Note: the PDK is modified. The flow below ran on IHP SG13G2 with a modified .lib file, in which the cells' delays, pin capacitances and power were randomly rescaled. The results are therefore not those of the original IHP SG13G2. The other PDK files (.lef, .gds, wire RC) are unchanged.

$ cat config.mk
export PLATFORM = ihp-sg13g2
export DESIGN_NAME = wb_stage
export DESIGN_NICKNAME = d
export VERILOG_FILES = /design/src/rtl/wb_stage.sv
export SDC_FILE = /design/constraint.sdc
export NUM_CORES = 1
export LEC_CHECK = 0
export ABC_AREA = 1
export BUFFER_PORTS_ARGS = -buffer_cell sg13g2_buf_2
export CAP_MARGIN = 20
export CORE_MARGIN = 20
export CORE_UTILIZATION = 45
export CTS_CLUSTER_SIZE = 5
export DETAILED_ROUTE_END_ITERATION = 10
export HOLD_SLACK_MARGIN = 0.12
export LIB_FILES = /design/modified/sg13g2_stdcell_typ_1p20V_25C.lib
export PLACE_DENSITY = 0.73
export SETUP_SLACK_MARGIN = 0.05
export SYNTH_ARGS = -nofsm -noshare
export SYNTH_HDL_FRONTEND = slang
export SYNTH_SLANG_ARGS = --single-unit
$ cat constraint.sdc
create_clock -name clk -period 2.2 [get_ports clk]
set_input_delay 0.22 -clock clk [delete_from_list [all_inputs] [get_ports clk]]
set_output_delay 0.22 -clock clk [all_outputs]
set_load 0.02 [all_outputs]
$ cat src/rtl/wb_stage.sv
// ---------------------------------------------------------------------------
// wb_stage -- pipeline write-back stage register with load data formatting.
//
// Captures one instruction from the MEM stage per cycle. It then drives the
// register-file write port from the held fields. For loads it selects a byte
// or halfword from the raw memory word according to BIG_ENDIAN and extends
// it. It flags misaligned loads and counts retired instructions.
//
// Ports
//   clk           in   rising-edge clock
//   rst_n         in   synchronous active-low reset
//   in_valid      in   MEM-stage instruction present
//   stall         in   hold WB contents, ignore inputs
//   flush         in   invalidate WB (priority over stall)
//   alu_result    in   [31:0] ALU result
//   mem_rdata     in   [31:0] aligned data-memory word
//   link_pc       in   [31:0] return address for JAL/JALR
//   dest_reg      in   [4:0]  destination register
//   reg_write     in   instruction writes a register
//   wb_sel        in   [1:0]  00/11 ALU, 01 load, 10 link
//   load_type     in   [2:0]  000 LW, 001 LB, 010 LBU, 011 LH, 100 LHU
//   addr_lo       in   [1:0]  low bits of the load address
//   WN            out  [4:0]  register-file write number
//   Input         out  [31:0] register-file write data
//   RegWrite      out  register-file write enable
//   wb_valid      out  WB holds a valid instruction
//   misalign      out  held load is misaligned
//   retire_count  out  [31:0] retired-instruction count (wraps)
// ---------------------------------------------------------------------------
module wb_stage #(
   parameter bit BIG_ENDIAN = 1'b1
) (
   input  logic        clk,
   input  logic        rst_n,
   input  logic        in_valid,
   input  logic        stall,
   input  logic        flush,
   input  logic [31:0] alu_result,
   input  logic [31:0] mem_rdata,
   input  logic [31:0] link_pc,
   input  logic [4:0]  dest_reg,
   input  logic        reg_write,
   input  logic [1:0]  wb_sel,
   input  logic [2:0]  load_type,
   input  logic [1:0]  addr_lo,
   output logic [4:0]  WN,
   output logic [31:0] Input,
   output logic        RegWrite,
   output logic        wb_valid,
   output logic        misalign,
   output logic [31:0] retire_count
);

   // Held WB fields
   logic        valid_q,  valid_d;
   logic [31:0] alu_q,    alu_d;
   logic [31:0] rdata_q,  rdata_d;
   logic [31:0] link_q,   link_d;
   logic [4:0]  dest_q,   dest_d;
   logic        regw_q,   regw_d;
   logic [1:0]  sel_q,    sel_d;
   logic [2:0]  ltype_q,  ltype_d;
   logic [1:0]  addr_q,   addr_d;
   logic [31:0] retire_q, retire_d;

   // Next-state: flush beats stall; a retire is counted on any advancing
   // edge where the stage currently holds a valid instruction.
   always_comb begin
      valid_d  = valid_q;
      alu_d    = alu_q;
      rdata_d  = rdata_q;
      link_d   = link_q;
      dest_d   = dest_q;
      regw_d   = regw_q;
      sel_d    = sel_q;
      ltype_d  = ltype_q;
      addr_d   = addr_q;
      retire_d = retire_q;
      if (flush) begin
         valid_d = 1'b0;
      end else if (!stall) begin
         valid_d  = in_valid;
         alu_d    = alu_result;
         rdata_d  = mem_rdata;
         link_d   = link_pc;
         dest_d   = dest_reg;
         regw_d   = reg_write;
         sel_d    = wb_sel;
         ltype_d  = load_type;
         addr_d   = addr_lo;
         retire_d = retire_q + {31'd0, valid_q};
      end
   end

   always_ff @(posedge clk) begin
      if (!rst_n) begin
         valid_q  <= 1'b0;
         alu_q    <= '0;
         rdata_q  <= '0;
         link_q   <= '0;
         dest_q   <= '0;
         regw_q   <= 1'b0;
         sel_q    <= '0;
         ltype_q  <= '0;
         addr_q   <= '0;
         retire_q <= '0;
      end else begin
         valid_q  <= valid_d;
         alu_q    <= alu_d;
         rdata_q  <= rdata_d;
         link_q   <= link_d;
         dest_q   <= dest_d;
         regw_q   <= regw_d;
         sel_q    <= sel_d;
         ltype_q  <= ltype_d;
         addr_q   <= addr_d;
         retire_q <= retire_d;
      end
   end

   // byte_lane[n] / half_lane[n] hold the byte / halfword at address offset n
   // of the word, so endianness is resolved once here.
   logic [7:0]  byte_lane [4];
   logic [15:0] half_lane [2];

   for (genvar gi = 0; gi < 4; gi++) begin : g_byte
      if (BIG_ENDIAN) begin : g_be
         assign byte_lane[gi] = rdata_q[31-8*gi -: 8];
      end else begin : g_le
         assign byte_lane[gi] = rdata_q[8*gi +: 8];
      end
   end

   for (genvar gi = 0; gi < 2; gi++) begin : g_half
      if (BIG_ENDIAN) begin : g_be
         assign half_lane[gi] = rdata_q[31-16*gi -: 16];
      end else begin : g_le
         assign half_lane[gi] = rdata_q[16*gi +: 16];
      end
   end

   logic [7:0]  sel_byte;
   logic [15:0] sel_half;
   logic [31:0] load_data;
   logic        is_half;
   logic        is_word;

   assign sel_byte = byte_lane[addr_q];
   assign sel_half = half_lane[addr_q[1]];

   // Unlisted load_type encodings behave as LW.
   assign is_half = (ltype_q == 3'b011) || (ltype_q == 3'b100);
   assign is_word = !((ltype_q == 3'b001) || (ltype_q == 3'b010) || is_half);

   always_comb begin
      case (ltype_q)
         3'b001:  load_data = {{24{sel_byte[7]}}, sel_byte};
         3'b010:  load_data = {24'd0, sel_byte};
         3'b011:  load_data = {{16{sel_half[15]}}, sel_half};
         3'b100:  load_data = {16'd0, sel_half};
         default: load_data = rdata_q;
      endcase
   end

   always_comb begin
      case (sel_q)
         2'b01:   Input = load_data;
         2'b10:   Input = link_q;
         default: Input = alu_q;
      endcase
   end

   assign misalign = valid_q && (sel_q == 2'b01) &&
                     ((is_half && addr_q[0]) || (is_word && (addr_q != 2'b00)));

   assign RegWrite     = valid_q && regw_q && (dest_q != 5'd0) && !misalign;
   assign WN           = dest_q;
   assign wb_valid     = valid_q;
   assign retire_count = retire_q;

endmodule

$ cat ihp-sg13g2_excerpts/config.mk
# From ihp-sg13g2/config.mk (excerpt)
# A value set with ?= is a default, which the design's own settings replace.
export DONT_USE_CELLS += \
sg13g2_lgcp_1 \
sg13g2_sighold \
sg13g2_slgcp_1 \
sg13g2_dfrbp_2
export CORE_MARGIN ?= 17.5
export PLACE_DENSITY ?= 0.65
export MIN_ROUTING_LAYER    ?= Metal2
export MAX_ROUTING_LAYER    ?= Metal5
$ cat ihp-sg13g2_excerpts/tech.lef
# From ihp-sg13g2/lef/sg13g2_tech.lef (excerpt)
LAYER Metal2
  TYPE ROUTING ;
  DIRECTION VERTICAL ;
  PITCH 0.48 ;
  WIDTH 0.20 ;
END Metal2
LAYER Metal3
  TYPE ROUTING ;
  DIRECTION HORIZONTAL ;
  PITCH 0.42 ;
  WIDTH 0.20 ;
END Metal3
LAYER Metal4
  TYPE ROUTING ;
  DIRECTION VERTICAL ;
  PITCH 0.48 ;
  WIDTH 0.20 ;
END Metal4
LAYER Metal5
  TYPE ROUTING ;
  DIRECTION HORIZONTAL ;
  PITCH 0.42 ;
  WIDTH 0.20 ;
END Metal5
# From ihp-sg13g2/lef/sg13g2_stdcell.lef (excerpt)
SITE CoreSite
  CLASS CORE ;
  SIZE 0.48 BY 3.78 ;
END CoreSite
$ cat ihp-sg13g2_excerpts/setRC.tcl
# From ihp-sg13g2/setRC.tcl (excerpt)
# Resistance in kohm and capacitance in pF, per um of wire. Final timing uses extracted values instead.
set_layer_rc -layer Metal2 -resistance 2.53519E-03 -capacitance 1.69121E-04
set_layer_rc -layer Metal3 -resistance 1.54329E-03 -capacitance 1.82832E-04
set_layer_rc -layer Metal4 -resistance 6.31424E-04 -capacitance 1.66454E-04
set_layer_rc -layer Metal5 -resistance 6.84051E-04 -capacitance 8.57431E-05
set_wire_rc -signal -resistance 2.07259E-03 -capacitance 1.73072E-04
set_wire_rc -clock -resistance 2.48603E-03 -capacitance 1.44812E-04
$ cat ihp-sg13g2_excerpts/modified/cells.lib
/* modified .lib: these are not the original PDK's values */
/* An excerpt, not the whole library; the values are the modified ones that the flow read. It holds,
   for a selection of cell families, the type with the most total area after synthesis of the first
   run. Some cells of the worst setup path after layout of the first run are included. Some of that
   path's arcs have their delay table, with only the index points near the path's slews and loads.
   Of an arc's conditions, only those that set its delay on the path are kept. Further tables are
   examples, with their first few index points only. Everything else is left out. */
/* /design/modified/sg13g2_stdcell_typ_1p20V_25C.lib (modified) */
library (sg13g2_stdcell_typ_1p20V_25C) {
  delay_model : table_lookup;
  capacitive_load_unit (1,pf);
  leakage_power_unit : "1pW";
  time_unit : "1ns";
  voltage_unit : "1V";
  input_threshold_pct_fall : 50;
  input_threshold_pct_rise : 50;
  nom_voltage : 1.2;
  output_threshold_pct_fall : 50;
  output_threshold_pct_rise : 50;
  slew_lower_threshold_pct_fall : 20;
  slew_lower_threshold_pct_rise : 20;
  slew_upper_threshold_pct_fall : 80;
  slew_upper_threshold_pct_rise : 80;
  power_lut_template (POWER_7x7ds1) {
    variable_1 : input_transition_time;
    variable_2 : total_output_net_capacitance;
  }
  lu_table_template (TIMING_DELAY_7x7ds1) {
    variable_1 : input_net_transition;
    variable_2 : total_output_net_capacitance;
  }
  power_lut_template (passive_POWER_7x1ds1) {
    variable_1 : input_transition_time;
  }
  cell (sg13g2_a21oi_1) {
    area : 9.072;
    cell_leakage_power : 152.254;
    pin (Y) {
      direction : "output";
      function : "!((A1*A2)+B1)";
      internal_power () {
        related_pin : "B1";
        rise_power (POWER_7x7ds1) {
          index_1 ("0.0186, 0.0966");
          index_2 ("0.001, 0.0234, 0.039");
          values ( \
            "0.0035497, 0.00425793, 0.0041926", \
            "0.00345561, 0.00386402, 0.00394004" \
          );
        }
      }
    }
    pin (A1) {
      direction : "input";
      capacitance : 0.00319476;
      rise_capacitance : 0.00316508;
      fall_capacitance : 0.00322444;
    }
    pin (A2) {
      direction : "input";
      capacitance : 0.00323246;
      rise_capacitance : 0.00328157;
      fall_capacitance : 0.00318335;
    }
    pin (B1) {
      direction : "input";
      capacitance : 0.00305099;
      rise_capacitance : 0.00312573;
      fall_capacitance : 0.00297626;
    }
  }
  cell (sg13g2_a21oi_2) {
    area : 14.5152;
    pin (Y) {
      direction : "output";
      function : "!((A1*A2)+B1)";
      timing () {
        related_pin : "B1";
        timing_sense : negative_unate;
        timing_type : combinational;
        when : "(A1 * !A2)";
        cell_rise (TIMING_DELAY_7x7ds1) {
          index_1 ("0.0186, 0.0966, 0.174");
          index_2 ("0.001, 0.0468");
          values ( \
            "0.051857, 0.228585", \
            "0.08521, 0.27404", \
            "0.104708, 0.317772" \
          );
        }
      }
    }
    pin (A1) {
      direction : "input";
      capacitance : 0.00616182;
      rise_capacitance : 0.0061036;
      fall_capacitance : 0.00622004;
    }
    pin (A2) {
      direction : "input";
      capacitance : 0.0064451;
      rise_capacitance : 0.00654164;
      fall_capacitance : 0.00634855;
    }
    pin (B1) {
      direction : "input";
      capacitance : 0.00597852;
      rise_capacitance : 0.00612855;
      fall_capacitance : 0.00582847;
    }
  }
  cell (sg13g2_and3_1) {
    area : 12.7008;
    cell_leakage_power : 356.389;
    pin (X) {
      direction : "output";
      function : "(A*B*C)";
      timing () {
        related_pin : "A";
        timing_sense : positive_unate;
        timing_type : combinational;
        cell_rise (TIMING_DELAY_7x7ds1) {
          index_1 ("0.0186, 0.0966, 0.174");
          index_2 ("0.001, 0.0234");
          values ( \
            "0.0899004, 0.165508", \
            "0.1217, 0.197818", \
            "0.144849, 0.222502" \
          );
        }
      }
    }
    pin (A) {
      direction : "input";
      capacitance : 0.00284001;
      rise_capacitance : 0.00283203;
      fall_capacitance : 0.00284797;
    }
    pin (B) {
      direction : "input";
      capacitance : 0.00281614;
      rise_capacitance : 0.00286331;
      fall_capacitance : 0.00276896;
    }
    pin (C) {
      direction : "input";
      capacitance : 0.00282518;
      rise_capacitance : 0.0028858;
      fall_capacitance : 0.00276455;
    }
  }
  cell (sg13g2_buf_1) {
    area : 7.2576;
    cell_leakage_power : 293.443;
    pin (X) {
      direction : "output";
      function : "A";
    }
    pin (A) {
      direction : "input";
      capacitance : 0.00221812;
      rise_capacitance : 0.00224688;
      fall_capacitance : 0.00218937;
    }
  }
  cell (sg13g2_buf_2) {
    area : 9.072;
    pin (X) {
      direction : "output";
      function : "A";
      timing () {
        related_pin : "A";
        timing_sense : positive_unate;
        timing_type : combinational;
        cell_fall (TIMING_DELAY_7x7ds1) {
          index_1 ("0.0966, 0.174");
          index_2 ("0.001, 0.0468, 0.078");
          values ( \
            "0.156699, 0.25784, 0.314549", \
            "0.195103, 0.29931, 0.356266" \
          );
        }
      }
    }
    pin (A) {
      direction : "input";
      capacitance : 0.00256687;
      rise_capacitance : 0.00260974;
      fall_capacitance : 0.00252401;
    }
  }
  cell (sg13g2_dfrbpq_1) {
    area : 48.9888;
    cell_leakage_power : 1194.61;
    pin (Q) {
      direction : "output";
      function : "IQ";
    }
    pin (CLK) {
      direction : "input";
      capacitance : 0.00390525;
      rise_capacitance : 0.00418678;
      fall_capacitance : 0.00357679;
      internal_power () {
        rise_power (passive_POWER_7x1ds1) {
          index_1 ("0.0186, 0.0966");
          values ( \
            "0.012041, 0.0116199" \
          );
        }
      }
    }
    pin (D) {
      direction : "input";
      capacitance : 0.00200166;
      rise_capacitance : 0.00198744;
      fall_capacitance : 0.00201591;
    }
    pin (RESET_B) {
      direction : "input";
      capacitance : 0.00717219;
      rise_capacitance : 0.00718619;
      fall_capacitance : 0.00716052;
    }
    ff (IQ,IQN) {
      clear : "RESET_B'";
      clocked_on : "CLK";
      next_state : "D";
    }
  }
  cell (sg13g2_dfrbpq_2) {
    area : 50.8032;
    pin (Q) {
      direction : "output";
      function : "IQ";
      timing () {
        related_pin : "CLK";
        timing_sense : non_unate;
        timing_type : rising_edge;
        cell_fall (TIMING_DELAY_7x7ds1) {
          index_1 ("0.0186, 0.0966, 0.174");
          index_2 ("0.001, 0.0468");
          values ( \
            "0.176804, 0.242919", \
            "0.216635, 0.282674", \
            "0.243469, 0.309503" \
          );
        }
      }
    }
    pin (CLK) {
      direction : "input";
      capacitance : 0.00391847;
      rise_capacitance : 0.00420049;
      fall_capacitance : 0.00358945;
    }
    pin (D) {
      direction : "input";
      capacitance : 0.00200682;
      rise_capacitance : 0.0019928;
      fall_capacitance : 0.00202087;
    }
    pin (RESET_B) {
      direction : "input";
      capacitance : 0.00723432;
      rise_capacitance : 0.00724892;
      fall_capacitance : 0.00722215;
    }
    ff (IQ,IQN) {
      clear : "RESET_B'";
      clocked_on : "CLK";
      next_state : "D";
    }
  }
  cell (sg13g2_inv_1) {
    area : 5.4432;
    cell_leakage_power : 164.438;
    pin (Y) {
      direction : "output";
      function : "!(A)";
    }
    pin (A) {
      direction : "input";
      capacitance : 0.00318287;
      rise_capacitance : 0.00324031;
      fall_capacitance : 0.00312544;
    }
  }
  cell (sg13g2_inv_4) {
    area : 10.8864;
    pin (Y) {
      direction : "output";
      function : "!(A)";
      timing () {
        related_pin : "A";
        timing_sense : negative_unate;
        timing_type : combinational;
        cell_rise (TIMING_DELAY_7x7ds1) {
          index_1 ("0.0186, 0.0966");
          index_2 ("0.001, 0.0936");
          values ( \
            "0.0225585, 0.113953", \
            "0.0419391, 0.171212" \
          );
        }
      }
    }
    pin (A) {
      direction : "input";
      capacitance : 0.0124554;
      rise_capacitance : 0.0126788;
      fall_capacitance : 0.012232;
    }
  }
  cell (sg13g2_mux2_1) {
    area : 18.144;
    cell_leakage_power : 450.8;
    pin (X) {
      direction : "output";
      function : "(!S*A0)+(S*A1)";
      timing () {
        related_pin : "A0";
        timing_sense : positive_unate;
        timing_type : combinational;
        cell_rise (TIMING_DELAY_7x7ds1) {
          index_1 ("0.0186, 0.0966");
          index_2 ("0.001, 0.0234, 0.039");
          values ( \
            "0.0979808, 0.185564, 0.240616", \
            "0.142025, 0.230021, 0.285192" \
          );
        }
      }
    }
    pin (A0) {
      direction : "input";
      capacitance : 0.00392058;
      rise_capacitance : 0.00398044;
      fall_capacitance : 0.00386069;
    }
    pin (A1) {
      direction : "input";
      capacitance : 0.0040673;
      rise_capacitance : 0.00412693;
      fall_capacitance : 0.00400767;
    }
    pin (S) {
      direction : "input";
      capacitance : 0.00712094;
      rise_capacitance : 0.00718619;
      fall_capacitance : 0.00705568;
    }
  }
  cell (sg13g2_nand2_1) {
    area : 7.2576;
    cell_leakage_power : 129.181;
    pin (Y) {
      direction : "output";
      function : "!(A*B)";
    }
    pin (A) {
      direction : "input";
      capacitance : 0.00305909;
      rise_capacitance : 0.0031033;
      fall_capacitance : 0.00301487;
    }
    pin (B) {
      direction : "input";
      capacitance : 0.00315681;
      rise_capacitance : 0.00328179;
      fall_capacitance : 0.00303181;
    }
  }
  cell (sg13g2_nand3_1) {
    area : 9.072;
    pin (Y) {
      direction : "output";
      function : "!(A*B*C)";
      timing () {
        related_pin : "C";
        timing_sense : negative_unate;
        timing_type : combinational;
        cell_fall (TIMING_DELAY_7x7ds1) {
          index_1 ("0.174, 0.3294");
          index_2 ("0.001, 0.0234, 0.039");
          values ( \
            "0.103885, 0.26019, 0.358636", \
            "0.128179, 0.307246, 0.411363" \
          );
        }
      }
    }
    pin (A) {
      direction : "input";
      capacitance : 0.00305256;
      rise_capacitance : 0.00309068;
      fall_capacitance : 0.00301443;
    }
    pin (B) {
      direction : "input";
      capacitance : 0.00319006;
      rise_capacitance : 0.0033018;
      fall_capacitance : 0.00307831;
    }
    pin (C) {
      direction : "input";
      capacitance : 0.00315792;
      rise_capacitance : 0.00328627;
      fall_capacitance : 0.00302958;
    }
  }
  cell (sg13g2_nor2_1) {
    area : 7.2576;
    cell_leakage_power : 143.458;
    pin (Y) {
      direction : "output";
      function : "!(A+B)";
      timing () {
        related_pin : "A";
        timing_sense : negative_unate;
        timing_type : combinational;
        cell_fall (TIMING_DELAY_7x7ds1) {
          index_1 ("0.174, 0.3294, 0.6408");
          index_2 ("0.001, 0.0234, 0.039");
          values ( \
            "0.0738293, 0.176096, 0.224277", \
            "0.0962268, 0.235376, 0.296729", \
            "0.126458, 0.322547, 0.406004" \
          );
        }
      }
    }
    pin (A) {
      direction : "input";
      capacitance : 0.00428736;
      rise_capacitance : 0.00424717;
      fall_capacitance : 0.00432754;
    }
    pin (B) {
      direction : "input";
      capacitance : 0.00411587;
      rise_capacitance : 0.00421981;
      fall_capacitance : 0.00401193;
    }
  }
  cell (sg13g2_o21ai_1) {
    area : 9.072;
    cell_leakage_power : 246.948;
    pin (Y) {
      direction : "output";
      function : "!((A1+A2)*B1)";
      timing () {
        related_pin : "A2";
        timing_sense : negative_unate;
        timing_type : combinational;
        cell_rise (TIMING_DELAY_7x7ds1) {
          index_1 ("0.0186, 0.0966, 0.174");
          index_2 ("0.001, 0.0234");
          values ( \
            "0.0812925, 0.300746", \
            "0.122177, 0.350269", \
            "0.150873, 0.398645" \
          );
        }
      }
      internal_power () {
        related_pin : "B1";
        rise_power (POWER_7x7ds1) {
          index_1 ("0.0186, 0.0966, 0.174");
          index_2 ("0.001, 0.0234");
          values ( \
            "0.00248564, 0.00323941", \
            "0.00226054, 0.00289299", \
            "0.00247817, 0.00268068" \
          );
        }
      }
    }
    pin (A1) {
      direction : "input";
      capacitance : 0.00384357;
      rise_capacitance : 0.00394917;
      fall_capacitance : 0.00373797;
    }
    pin (A2) {
      direction : "input";
      capacitance : 0.00380828;
      rise_capacitance : 0.0040214;
      fall_capacitance : 0.00359517;
    }
    pin (B1) {
      direction : "input";
      capacitance : 0.00365898;
      rise_capacitance : 0.00376157;
      fall_capacitance : 0.00355639;
    }
  }
  cell (sg13g2_or2_1) {
    area : 9.072;
    cell_leakage_power : 251.62;
    pin (X) {
      direction : "output";
      function : "(A+B)";
      timing () {
        related_pin : "A";
        timing_sense : positive_unate;
        timing_type : combinational;
        cell_rise (TIMING_DELAY_7x7ds1) {
          index_1 ("0.0186, 0.0966");
          index_2 ("0.001, 0.0234");
          values ( \
            "0.057494, 0.124788", \
            "0.095401, 0.163229" \
          );
        }
      }
    }
    pin (A) {
      direction : "input";
      capacitance : 0.002765;
      rise_capacitance : 0.00275442;
      fall_capacitance : 0.00277557;
    }
    pin (B) {
      direction : "input";
      capacitance : 0.00257277;
      rise_capacitance : 0.00263084;
      fall_capacitance : 0.0025147;
    }
  }
  cell (sg13g2_tiehi) {
    area : 7.2576;
    cell_leakage_power : 157.94;
    pin (L_HI) {
      direction : "output";
      function : "1";
    }
  }
}
The following results are with the modified .lib, not the original.
Use of the excerpt's cells after synthesis of the first run
{ "synth_cells_by_type": {"columns": ["cell_type", "n", "total_area_um2"], "rows": [
  ["dfrbpq_1", 142, 6956.4],
  ["o21ai_1", 140, 1270.1],
  ["a21oi_1", 134, 1215.6],
  ["nand2_1", 146, 1059.6],
  ["inv_1", 157, 854.6],
  ["nand3_1", 65, 589.7],
  ["buf_1", 51, 370.1],
  ["nor2_1", 42, 304.8],
  ["and3_1", 7, 88.9],
  ["or2_1", 4, 36.3],
  ["buf_2", 3, 27.2],
  ["mux2_1", 1, 18.1],
  ["a21oi_2", 1, 14.5],
  ["tiehi", 1, 7.3],
  ["types not in the excerpt (12)", 49, 520.7],
  ["total", 943, 13334.0]
]} }

Worst setup path after layout of the first run, arc by arc
Loads are pin plus wire capacitance. Wire resistance can move a delay away from a plain table lookup.
{ "layout_launch": {"kind": "register to output", "launch_clock_arrival_ns": 0.6483} }
{ "layout_arcs": {"columns": ["cell_type", "arc", "edge_in_out", "wire_delay_in_ns", "input_transition_ns", "fanout", "output_load_pF", "arc_delay_ns", "out_arrival_ns"], "rows": [
  ["dfrbpq_2", "CLK -> Q", "rise -> fall", 0.0000, 0.0471, 2, 0.0169, 0.2142, 0.8626],
  ["inv_4", "A -> Y", "fall -> rise", 0.0001, 0.0410, 4, 0.0200, 0.0490, 0.9116],
  ["nand2_2", "A -> Y", "rise -> fall", 0.0001, 0.0413, 1, 0.0054, 0.0459, 0.9576],
  ["o21ai_1", "A2 -> Y", "fall -> rise", 0.0000, 0.0334, 3, 0.0156, 0.2326, 1.1903],
  ["nor2_1", "A -> Y", "rise -> fall", 0.0002, 0.2532, 3, 0.0145, 0.1582, 1.3486],
  ["a21oi_2", "B1 -> Y", "fall -> rise", 0.0001, 0.1109, 2, 0.0110, 0.1308, 1.4796],
  ["o21ai_1", "B1 -> Y", "rise -> fall", 0.0001, 0.1056, 7, 0.0321, 0.2856, 1.7653],
  ["nand2_1", "B -> Y", "fall -> rise", 0.0003, 0.2824, 1, 0.0043, 0.1013, 1.8669],
  ["inv_1", "A -> Y", "rise -> fall", 0.0000, 0.0777, 1, 0.0067, 0.0719, 1.9388],
  ["o21ai_1", "A2 -> Y", "fall -> rise", 0.0001, 0.0496, 1, 0.0111, 0.1979, 2.1368],
  ["nand3_1", "C -> Y", "rise -> fall", 0.0002, 0.1978, 1, 0.0094, 0.1674, 2.3044],
  ["buf_2", "A -> X", "fall -> fall", 0.0002, 0.1142, 1, 0.0260, 0.2206, 2.5252]
]} }
{ "layout_capture": {"t_arrival_ns": 2.5260, "required_ns": 1.9800, "setup_slack_ns": -0.5460} }

The following results are with the modified .lib, not the original.
==> results.md, run 1 <==
- Worst hold slack: 0.361 ns
- Dpl ws: -0.0273 ns
- CTS root buf: buf_8
- Detailed-route wire length per cell: 24.0 µm
- WHS Path Cells: 2
- Final setup viols: 34
- Largest net degree at the start of global routing: 17
- Internal power: 0.00678 W
- Most frequent cell after synthesis: inv_1
- Cell depth of the worst flop-to-flop path: 13
- Pleak: 1760 nW
- Setup Crit Path Kind: reg2out
- Max-cap viol count: 0
- HP Class: reg2reg
- DIE HEIGHT: 212 µm
- CTS tree: built
- GRT overflow: 0
- I/O pin cnt: 186
- Routed WL: 36100 µm
- Crit end category: output port
- Startpoint type of the worst setup path: flip-flop
- Worst hold start: retire_count[23]$_SDFFE_PN0P_
- Clk pwr share: 0.418
- Final period util: 1.25
- Synth top area cells: dfrbpq_1 52%, o21ai_1 9.5%, a21oi_1 9.1%
- Final Hold Fails: 0
- PwrDens: 408 mW/mm²
- Share of cells above drive strength 1: 0.212
- Post-DP HPWL: 26400 µm
- Ys flop type: dfrbpq_1
- Critical Path Slowest Stage Cell: o21ai_1
- Tapcell Cnt: 0
- 1st-pass router iterations: 5
- Die width: 212 µm
- Clock latency on the worst-skew pair: 0.64 ns
- Clock transition at path regs: 0.05 ns
- Yosys reg bits: 142
- Mapped Area: 0.0133 mm²
- Cell Count, Final, Fillers Out: 1508
- Mapped Cells: 943
- Overall global routing resource usage: 0.106
- Sw Share: 0.187
- Htree depth: 5
- Status: complete, but fails checks
- Full die area: 0.0450 mm²
- TNS Setup: -13.17 ns
- Metal2 wire length: 19600 µm
- Synth-to-Final Area Change: 53.1%
- Peak Freq: 364 MHz
- Critical path, cell by cell: inv_4, nand2_2, o21ai_1, nor2_1, a21oi_2, o21ai_1, nand2_1, inv_1, o21ai_1, nand3_1, buf_2
- Starting Density: 0.467
- CP startpoint: ltype_q[2]$_SDFFE_PN0P_
- Comb power frac: 0.101
- Violated checks: fanout limit, setup timing
- Clock sinks: 142
- Initial antenna violation count: 0
- WP data required: 1.98 ns
- Max Slew Vio Count: 0
- Reg-to-Reg End: retire_count[19]$_SDFFE_PN0P_
- DRC violations left: 0
- Vias per inst: 5.34
- Initial DRC Count: 584
- Worst EP arrival: 2.53 ns
- Post-layout min period: 2.75 ns
- Yosys top cell area share: 0.522
- Cells after DPL: 1314
- Post-synth cell types: 26
- CP Max Fanout: 7
- Cts bufs inserted: 49
- Clock Skews: 0.00619 ns
- Port Buffers: 185
- Antenna Diode Count: 0
- Hold path endpoint: retire_count[23]$_SDFFE_PN0P_
- Most frequent CP cell: o21ai_1
- Slew HR: 0.807
- Placeable Area: 0.0286 mm²
- # nets final: 1610
- Site row count: 44
- Max-fanout violation count: 1
- Unrepaired setup endpoints after global routing: yes
- Layout fillers: 1294
- Worst-Margin Slew: 0.483 ns
- Post-Syn Area per Cell: 14.1 µm²
- Synth Warn #: 1
- CTS max path bufs: 3
- RR Startpoint: wb_valid$_SDFFE_PP0N_
- GPL Wtd Cong: 0.557
- Max IR drop VDD: 8600 µV
- Routed Metal3 length: 14500 µm
- Vias in the first global route: 7995
- Seq/Total Area, Yosys: 0.522
- CP max stage delay: 0.29 ns
- R2R Setup Slk: 0.27 ns
- Post-synth top cells: 157 x inv_1, 146 x nand2_1, 142 x dfrbpq_1
- Vias: 8053
- Sequential power share: 0.481
- Final worst slack: -0.546 ns
- Yosys top cell by area: dfrbpq_1
- First-pass GRT wire length: 54400 µm
- Switch Pwr: 0.00156 W
- Antenna Nets Post-Route: 0
- Metal4 wire length: 1960 µm
[power groups by stage]
stage | clock network (W) | registers, W | logic [W]
floorplan | 0 | 0.00404 | 0.000375
global placement | 0 | 0.00405 | 0.000616
detailed placement | 0 | 0.00406 | 0.000622
CTS | 0.00351 | 0.00401 | 0.000815
global route | 0.00364 | 0.00401 | 0.000910
finish | 0.00349 | 0.00401 | 0.000842
[stage by stage]
stage	utilization	cell area (µm²)	power [W]
5_1_grt	0.714	20400	0.00856
3_3_place_gp	0.574	16400	0.00467
3_5_place_dp	0.574	16400	0.00468
2_1_floorplan	-	14400	0.00442
4_1_cts	0.713	20400	0.00833
6_report	0.714	20400	0.00834
[final cells by class]
cell class                      instances  area (µm²)  share of cell area
Inverter                              158         882              0.0432
Multi-Input combinational cell        584        5110               0.250
Timing Repair Buffer                  419        4720               0.231
Sequential cell                       142        6960               0.341
Tie cell                              142        1030              0.0505
Clock buffer                           63        1710              0.0836
[critical path: cells and delay by family (launching register included)]
| kind | cells | cell delay, ns |
|---|---|---|
| compound gates | 4 | 0.85 |
| buf+inv | 3 | 0.34 |
| simple gates | 4 | 0.48 |
| flops | 1 | 0.21 |
[logic make-up after synthesis]
family,share of synthesized area
and+or+nand+nor,0.188
DFF,0.522
buffers and inverters,0.0995
other,0.000544
AOI/OAI and AO/OA,0.188
muxes,0.00136
[flip-flops by register name, indices dropped and copies added, names as in the netlist]
name / count
sel_q: 2
WN: 5
byte_lane: 32
addr_q: 2
alu_q: 32
wb_valid: 1
regw_q: 1
link_q: 32
ltype_q: 3
retire_count: 32
[how the worst max path moves through the flow]
| stage | endpoint | depth (start not counted) |
|---|---|---|
| after floorplan | Input[21] | 10 |
| after global placement | Input[27] | 11 |
| after detailed placement | Input[22] | 11 |
| after CTS | Input[0] | 11 |
| after global routing | Input[0] | 11 |
| final | Input[0] | 11 |
[cell usage in the layout (no fill, tap or decap)]
cell type,netlist,final
nand2_2,5,12
a21o_1,1,1
a21oi_2,1,2
dlygate4sd3_1,0,113
inv_2,1,6
dfrbpq_1,142,138
nor2_2,6,16
buf_2,3,197
inv_4,0,2
buf_1,51,93
o21ai_1,140,140
nor3_2,1,1
nand2b_2,1,1
a21oi_1,134,133
or2_1,4,4
inv_1,157,150
and3_1,7,7
nand2b_1,16,16
dfrbpq_2,0,4
buf_16,0,18
nor2b_1,3,3
mux2_1,1,1
nand4_1,6,6
nand3_1,65,65
buf_8,1,46
buf_4,3,15
nor3_1,5,5
tiehi,1,142
nand2_1,146,139
nor2_1,42,32
[per-layer routing]
layer	GRT usage	part of all wire	vias up
Metal2	0.282	0.54	3606
Metal5	0	0.00066	-
Metal1	-	-	4135
Metal3	0.154	0.40	308
Metal4	0.00405	0.054	4
[what timing repair did]
action / CTS / global route
hold buffers: 113 / 0
hold endpoints to repair: 117 / 0
gates cloned: 0 / 0
gates resized for setup: 60 / 3
endpoints found under the setup margin: 34 / 42
setup buffers: 22 / 3
pin swaps: 35 / 4
Power figures use the tool's default switching activity.
==> inputs of run 2 (changes only) <==
--- a/config.mk
+++ b/config.mk
@@ -8,13 +8,15 @@
 export ABC_AREA = 1
 export BUFFER_PORTS_ARGS = -buffer_cell sg13g2_buf_2
 export CAP_MARGIN = 20
+export CELL_PAD_IN_SITES_DETAIL_PLACEMENT = 1
+export CELL_PAD_IN_SITES_GLOBAL_PLACEMENT = 1
 export CORE_MARGIN = 20
-export CORE_UTILIZATION = 45
+export CORE_UTILIZATION = 42
 export CTS_CLUSTER_SIZE = 5
 export DETAILED_ROUTE_END_ITERATION = 10
 export HOLD_SLACK_MARGIN = 0.12
 export LIB_FILES = /design/modified/sg13g2_stdcell_typ_1p20V_25C.lib
-export PLACE_DENSITY = 0.73
+export PLACE_DENSITY = 0.86
 export SETUP_SLACK_MARGIN = 0.05
 export SYNTH_ARGS = -nofsm -noshare
 export SYNTH_HDL_FRONTEND = slang
The following results are with the modified .lib, not the original.
==> results.md, run 2 (synthesis gave the netlist of run 1 again) <==
- 1st-pass router iterations: 5
- WP data required: 1.98 ns
- Post-placement cell area: 0.0164 mm²
- Status: complete, but fails checks
- Hold path endpoint: retire_count[23]$_SDFFE_PN0P_
- PwrDens: 416 mW/mm²
- Initial antenna violation count: 1
- CTS max path bufs: 3
- Leading cell type in the layout, fill and taps excluded: buf_2
- Violated checks: fanout limit, setup timing
- Clock transition at path regs: 0.05 ns
- Overall global routing resource usage: 0.132
- Cts bufs inserted: 49
- Post-DP HPWL: 29200 µm
- Pleak: 1630 nW
- Peak Freq: 342 MHz
- Cells after DPL: 1318
- Initial DRC Count: 765
- Most frequent cells in the layout: 195 x buf_2, 151 x inv_1, 142 x tiehi
- GRT overflow: 0
- Final Hold Fails: 0
- Antenna Nets Post-Route: 0
- Max Slew Vio Count: 0
- Worst EP arrival: 2.70 ns
- CTS root buf: buf_8
- Critical path's top delay family: buffers and inverters
- GPL Wtd Cong: 0.572
- Routed WL: 49400 µm
- Max IR drop VDD: 7810 µV
- WHS Path Cells: 2
- Port Buffers: 185
- Unrepaired setup endpoints after global routing: yes
- Largest net degree at the start of global routing: 17
- Site row count: 46
- Htree depth: 5
- # nets final: 1617
- RR Startpoint: retire_count[0]$_SDFFE_PN0P_
- Synth-to-Final Area Change: 54.1%
- Cell Count, Final, Fillers Out: 1515
- Placeable Area: 0.0309 mm²
- Reg-to-Reg End: retire_count[15]$_SDFFE_PN0P_
- Detailed-route wire length per cell: 32.6 µm
- First-pass GRT wire length: 70700 µm
- Tapcell Cnt: 0
- CTS tree: built
- Worst hold slack: 0.371 ns
- CP max stage delay: 0.23 ns
- HP Class: reg2reg
- Clock latency on the worst-skew pair: 0.66 ns
- Antenna Diode Count: 0
- I/O pin cnt: 186
- Final worst slack: -0.721 ns
- DRC violations left: 0
- Starting Density: 0.432
- Die width: 218 µm
- Layout fillers: 2053
- Final period util: 1.33
- Vias in the first global route: 8999
- Max-fanout violation count: 1
- Final instance area: 0.0205 mm²
- DIE HEIGHT: 218 µm
- Vias per inst: 5.94
- R2R Setup Slk: 0.21 ns
- Worst-Margin Slew: 0.391 ns
- Sequential cell area: 0.00696 mm²
- Max-cap viol count: 0
- Crit end category: output port
- Critical Path Slowest Stage Cell: dfrbpq_2
- CP Max Fanout: 4
- Multi-input gate area: 0.00510 mm²
- Share of cells above drive strength 1: 0.213
- Critical path, cell by cell: inv_4, buf_8, nand3_1, nand2_1, nor2_2, buf_8, a21oi_2, buf_1, nand3_1, o21ai_1, o21ai_1, nand3_1, buf_8
- Power, Total: 0.00856 W
- Slew HR: 0.844
- Clock sinks: 142
- Vias: 9005
- Final setup viols: 34
- Full die area: 0.0476 mm²
- Clock Skews: 0.0160 ns
- Worst hold start: retire_count[23]$_SDFFE_PN0P_
- Startpoint type of the worst setup path: flip-flop
- Setup Crit Path Kind: reg2out
- Cell depth of the worst flop-to-flop path: 13
- Crit path buf inv count: 5
- Post-layout min period: 2.92 ns
==> run 2: changes by cell type in the layout (fill, tap and decap cells not counted), moves of 3 or more <==
cell / change
nor2_1: +9
nor2_2: -9
nand2_1: -7
nand2_2: +7
buf_8: +7
inv_2: -3
==> run 2: power by group <==
group | switching [W] | internal (W) | total [W]
Clock | 0.00117 | 0.00243 | 0.00360
Sequential | 0.0000689 | 0.00395 | 0.00402
Combinational | 0.000514 | 0.000419 | 0.000934
Total | 0.00175 | 0.00680 | 0.00856
==> run 2: repair_timing <==
item,4_1_cts,5_1_grt
cloned,0,0
endpoints found under the hold margin,119,0
setup buffers,9,14
endpoints found under the setup margin,34,61
resized for setup,32,33
pin swaps,12,19
hold buffers,113,0
==> run 2: stage by stage <==
step,utilization,TNS [ns],setup slack [ns]
detailed placement,0.532,-0.0800,-0.0646
floorplan,-,0,0.341
global placement,0.532,0,0.144
global route,0.665,-24.91,-0.887
CTS,0.655,-14.36,-0.575
finish,0.665,-19.09,-0.721
==> run 2: final cells by class <==
type	count	share of cell area
flip-flops and latches	142	0.339
multi-input cells	584	0.248
repair buffers	426	0.236
clock buffers	63	0.0831
tie cells	142	0.0502
inverters	158	0.0432
==> run 2: worst reg2reg max path: cells and delay by family, from the launching register on <==
kind,cells,stage delay (ns)
flip-flops,1,0.24
AND/OR/NAND/NOR,12,1.57
buffers and inverters,1,0.06
==> run 2: worst max path at each step <==
stage / startpoint / endpoint / slack, ns / cells past startpoint
floorplan: addr_q[0]$_SDFFE_PN0P_ / Input[21] / 0.34 / 10
global placement: ltype_q[2]$_SDFFE_PN0P_ / Input[5] / 0.14 / 11
detailed placement: ltype_q[2]$_SDFFE_PN0P_ / Input[5] / -0.06 / 11
CTS: ltype_q[2]$_SDFFE_PN0P_ / Input[5] / -0.57 / 11
global route: ltype_q[0]$_SDFFE_PN0P_ / Input[4] / -0.89 / 12
finish: ltype_q[2]$_SDFFE_PN0P_ / Input[0] / -0.72 / 13
==> run 2: metal layers <==
metal / track usage / up-vias / wire (µm)
Metal1: - / 4145 / -
Metal2: 0.364 / 4320 / 26600
Metal3: 0.172 / 531 / 18000
Metal4: 0.0157 / 9 / 4760
Metal5: 0 / - / 33
==> inputs of run 3 (changes only) <==
--- a/config.mk
+++ b/config.mk
@@ -6,7 +6,7 @@
 export NUM_CORES = 1
 export LEC_CHECK = 0
 export ABC_AREA = 1
-export BUFFER_PORTS_ARGS = -buffer_cell sg13g2_buf_2
+export BUFFER_PORTS_ARGS = -buffer_cell sg13g2_buf_1
 export CAP_MARGIN = 20
 export CELL_PAD_IN_SITES_DETAIL_PLACEMENT = 1
 export CELL_PAD_IN_SITES_GLOBAL_PLACEMENT = 1
@@ -14,6 +14,7 @@
 export CORE_UTILIZATION = 42
 export CTS_CLUSTER_SIZE = 5
 export DETAILED_ROUTE_END_ITERATION = 10
+export GPL_ROUTABILITY_DRIVEN = 0
 export HOLD_SLACK_MARGIN = 0.12
 export LIB_FILES = /design/modified/sg13g2_stdcell_typ_1p20V_25C.lib
 export PLACE_DENSITY = 0.86
The following results are with the modified .lib, not the original.
==> results.md, run 3 (synthesis gave the netlist of run 1 again) <==
- Status: complete, but fails checks
- Violated checks: fanout limit, setup timing
- Worst EP arrival: 2.84 ns
- Detailed-route wire length per cell: 33.7 µm
- Final setup viols: 34
- Leading cell type in the layout, fill and taps excluded: buf_1
- CP Max Fanout: 4
- Max Slew Vio Count: 0
- Startpoint type of the worst setup path: flip-flop
- Synth-to-Final Area Change: 51.0%
- Post-placement cell area: 0.0161 mm²
- CTS root buf: buf_8
- Antenna Diode Count: 0
- I/O pin cnt: 186
- Final instance area: 0.0201 mm²
- Max-cap viol count: 0
- Final period util: 1.39
- Post-DP HPWL: 28700 µm
- DRC violations left: 0
- Vias in the first global route: 8962
- Worst-Margin Slew: 0.422 ns
- Overall global routing resource usage: 0.133
- Full die area: 0.0476 mm²
- Setup Crit Path Kind: reg2out
- CTS tree: built
- Initial DRC Count: 839
- 1st-pass router iterations: 5
- Antenna Nets Post-Route: 0
- Crit end category: output port
- Clock sinks: 142
- Cts bufs inserted: 49
- CP max stage delay: 0.29 ns
- Tapcell Cnt: 0
- DIE HEIGHT: 218 µm
- Final Hold Fails: 0
- Starting Density: 0.432
- Critical Path Slowest Stage Cell: o21ai_1
- Htree depth: 5
- Dpl ws: -0.0982 ns
- Share of cells above drive strength 1: 0.109
- Vias: 9224
- Crit path buf inv count: 4
- WP data required: 1.98 ns
- Port Buffers: 185
- CTS max path bufs: 3
- Peak Freq: 327 MHz
- Vias per inst: 6.08
- Clock transition at path regs: 0.05 ns
- Placeable Area: 0.0309 mm²
- Slew HR: 0.832
- GRT overflow: 0
- Site row count: 46
- Final worst slack: -0.862 ns
- Layout fillers: 2121
- Clock latency on the worst-skew pair: 0.65 ns
- Routed WL: 51100 µm
- TNS Setup: -19.78 ns
- Largest net degree at the start of global routing: 17
- Initial antenna violation count: 0
- Most frequent CP cell: o21ai_1
- Pleak: 1630 nW
- First-pass GRT wire length: 71000 µm
- Clock Skews: 0.0102 ns
- Sequential cell area: 0.00697 mm²
- Worst hold slack: 0.383 ns
- Critical path's top delay family: compound AO/OA/AOI/OAI gates
- HP Class: reg2reg
- Multi-input gate area: 0.00509 mm²
- Post-layout min period: 3.06 ns
- Critical path, cell by cell: inv_4, nand2_2, o21ai_1, nor2_2, a21oi_2, o21ai_1, buf_1, nand2_1, inv_1, o21ai_1, nand3_1, buf_2
- PwrDens: 423 mW/mm²
- Max IR drop VDD: 10100 µV
- Most frequent cells in the layout: 255 x buf_1, 146 x inv_1, 142 x tiehi
- Max-fanout violation count: 1
- # nets final: 1619
- Unrepaired setup endpoints after global routing: yes
- Die width: 218 µm
run 3: worst paths after layout:
path	startpoint	to	slack [ns]	cells after the start
setup / recovery	ltype_q[2]$_SDFFE_PN0P_	Input[5]	-0.86	12
hold / removal	retire_count[27]$_SDFFE_PN0P_	retire_count[27]$_SDFFE_PN0P_	0.38	2
setup reg to reg	retire_count[6]$_SDFFE_PN0P_	retire_count[30]$_SDFFE_PN0P_	0.23	12
hold reg to reg	retire_count[27]$_SDFFE_PN0P_	retire_count[27]$_SDFFE_PN0P_	0.38	2
run 3: metrics by stage:
stage | utilization | std cells | total power [W]
after floorplan | - | 1084 | 0.00442
after global placement | 0.521 | 1318 | 0.00464
after detailed placement | 0.521 | 1318 | 0.00466
after CTS | 0.646 | 1506 | 0.00834
after global routing | 0.652 | 1517 | 0.00872
final | 0.652 | 1517 | 0.00852
run 3: where the power goes:
part           internal (W)  switching (W)
sequential          0.00395      0.0000703
combinational      0.000362       0.000516
clock               0.00243        0.00118
run 3: layer usage:
metal   wire length (µm)  up-vias  track usage
Metal2             27400     4452        0.373
Metal4              5330        6       0.0183
Metal3             18300      616        0.167
Metal5                59        -            0
Metal1                 -     4150            -
run 3: area by class of cell:
type / instances / share of cell area
clock buffer: 63 / 0.0848
inverter: 158 / 0.0442
multi-input combinational: 584 / 0.253
sequential: 142 / 0.346
tie: 142 / 0.0512
timing repair buffer: 428 / 0.221
run 3: worst register-to-register path: cells and delay by family (launching register included):
| family | cells | stage delay (ns) |
|---|---|---|
| flip-flops | 1 | 0.26 |
| AND/OR/NAND/NOR | 11 | 1.45 |
| buffers and inverters | 1 | 0.14 |
run 3: timing repair:
item | in CTS | in global routing
endpoints found under the hold margin | 115 | 0
pin swaps | 7 | 14
hold buffers | 113 | 0
gates resized for setup | 68 | 17
endpoints found under the setup margin | 34 | 48
setup buffers | 12 | 12
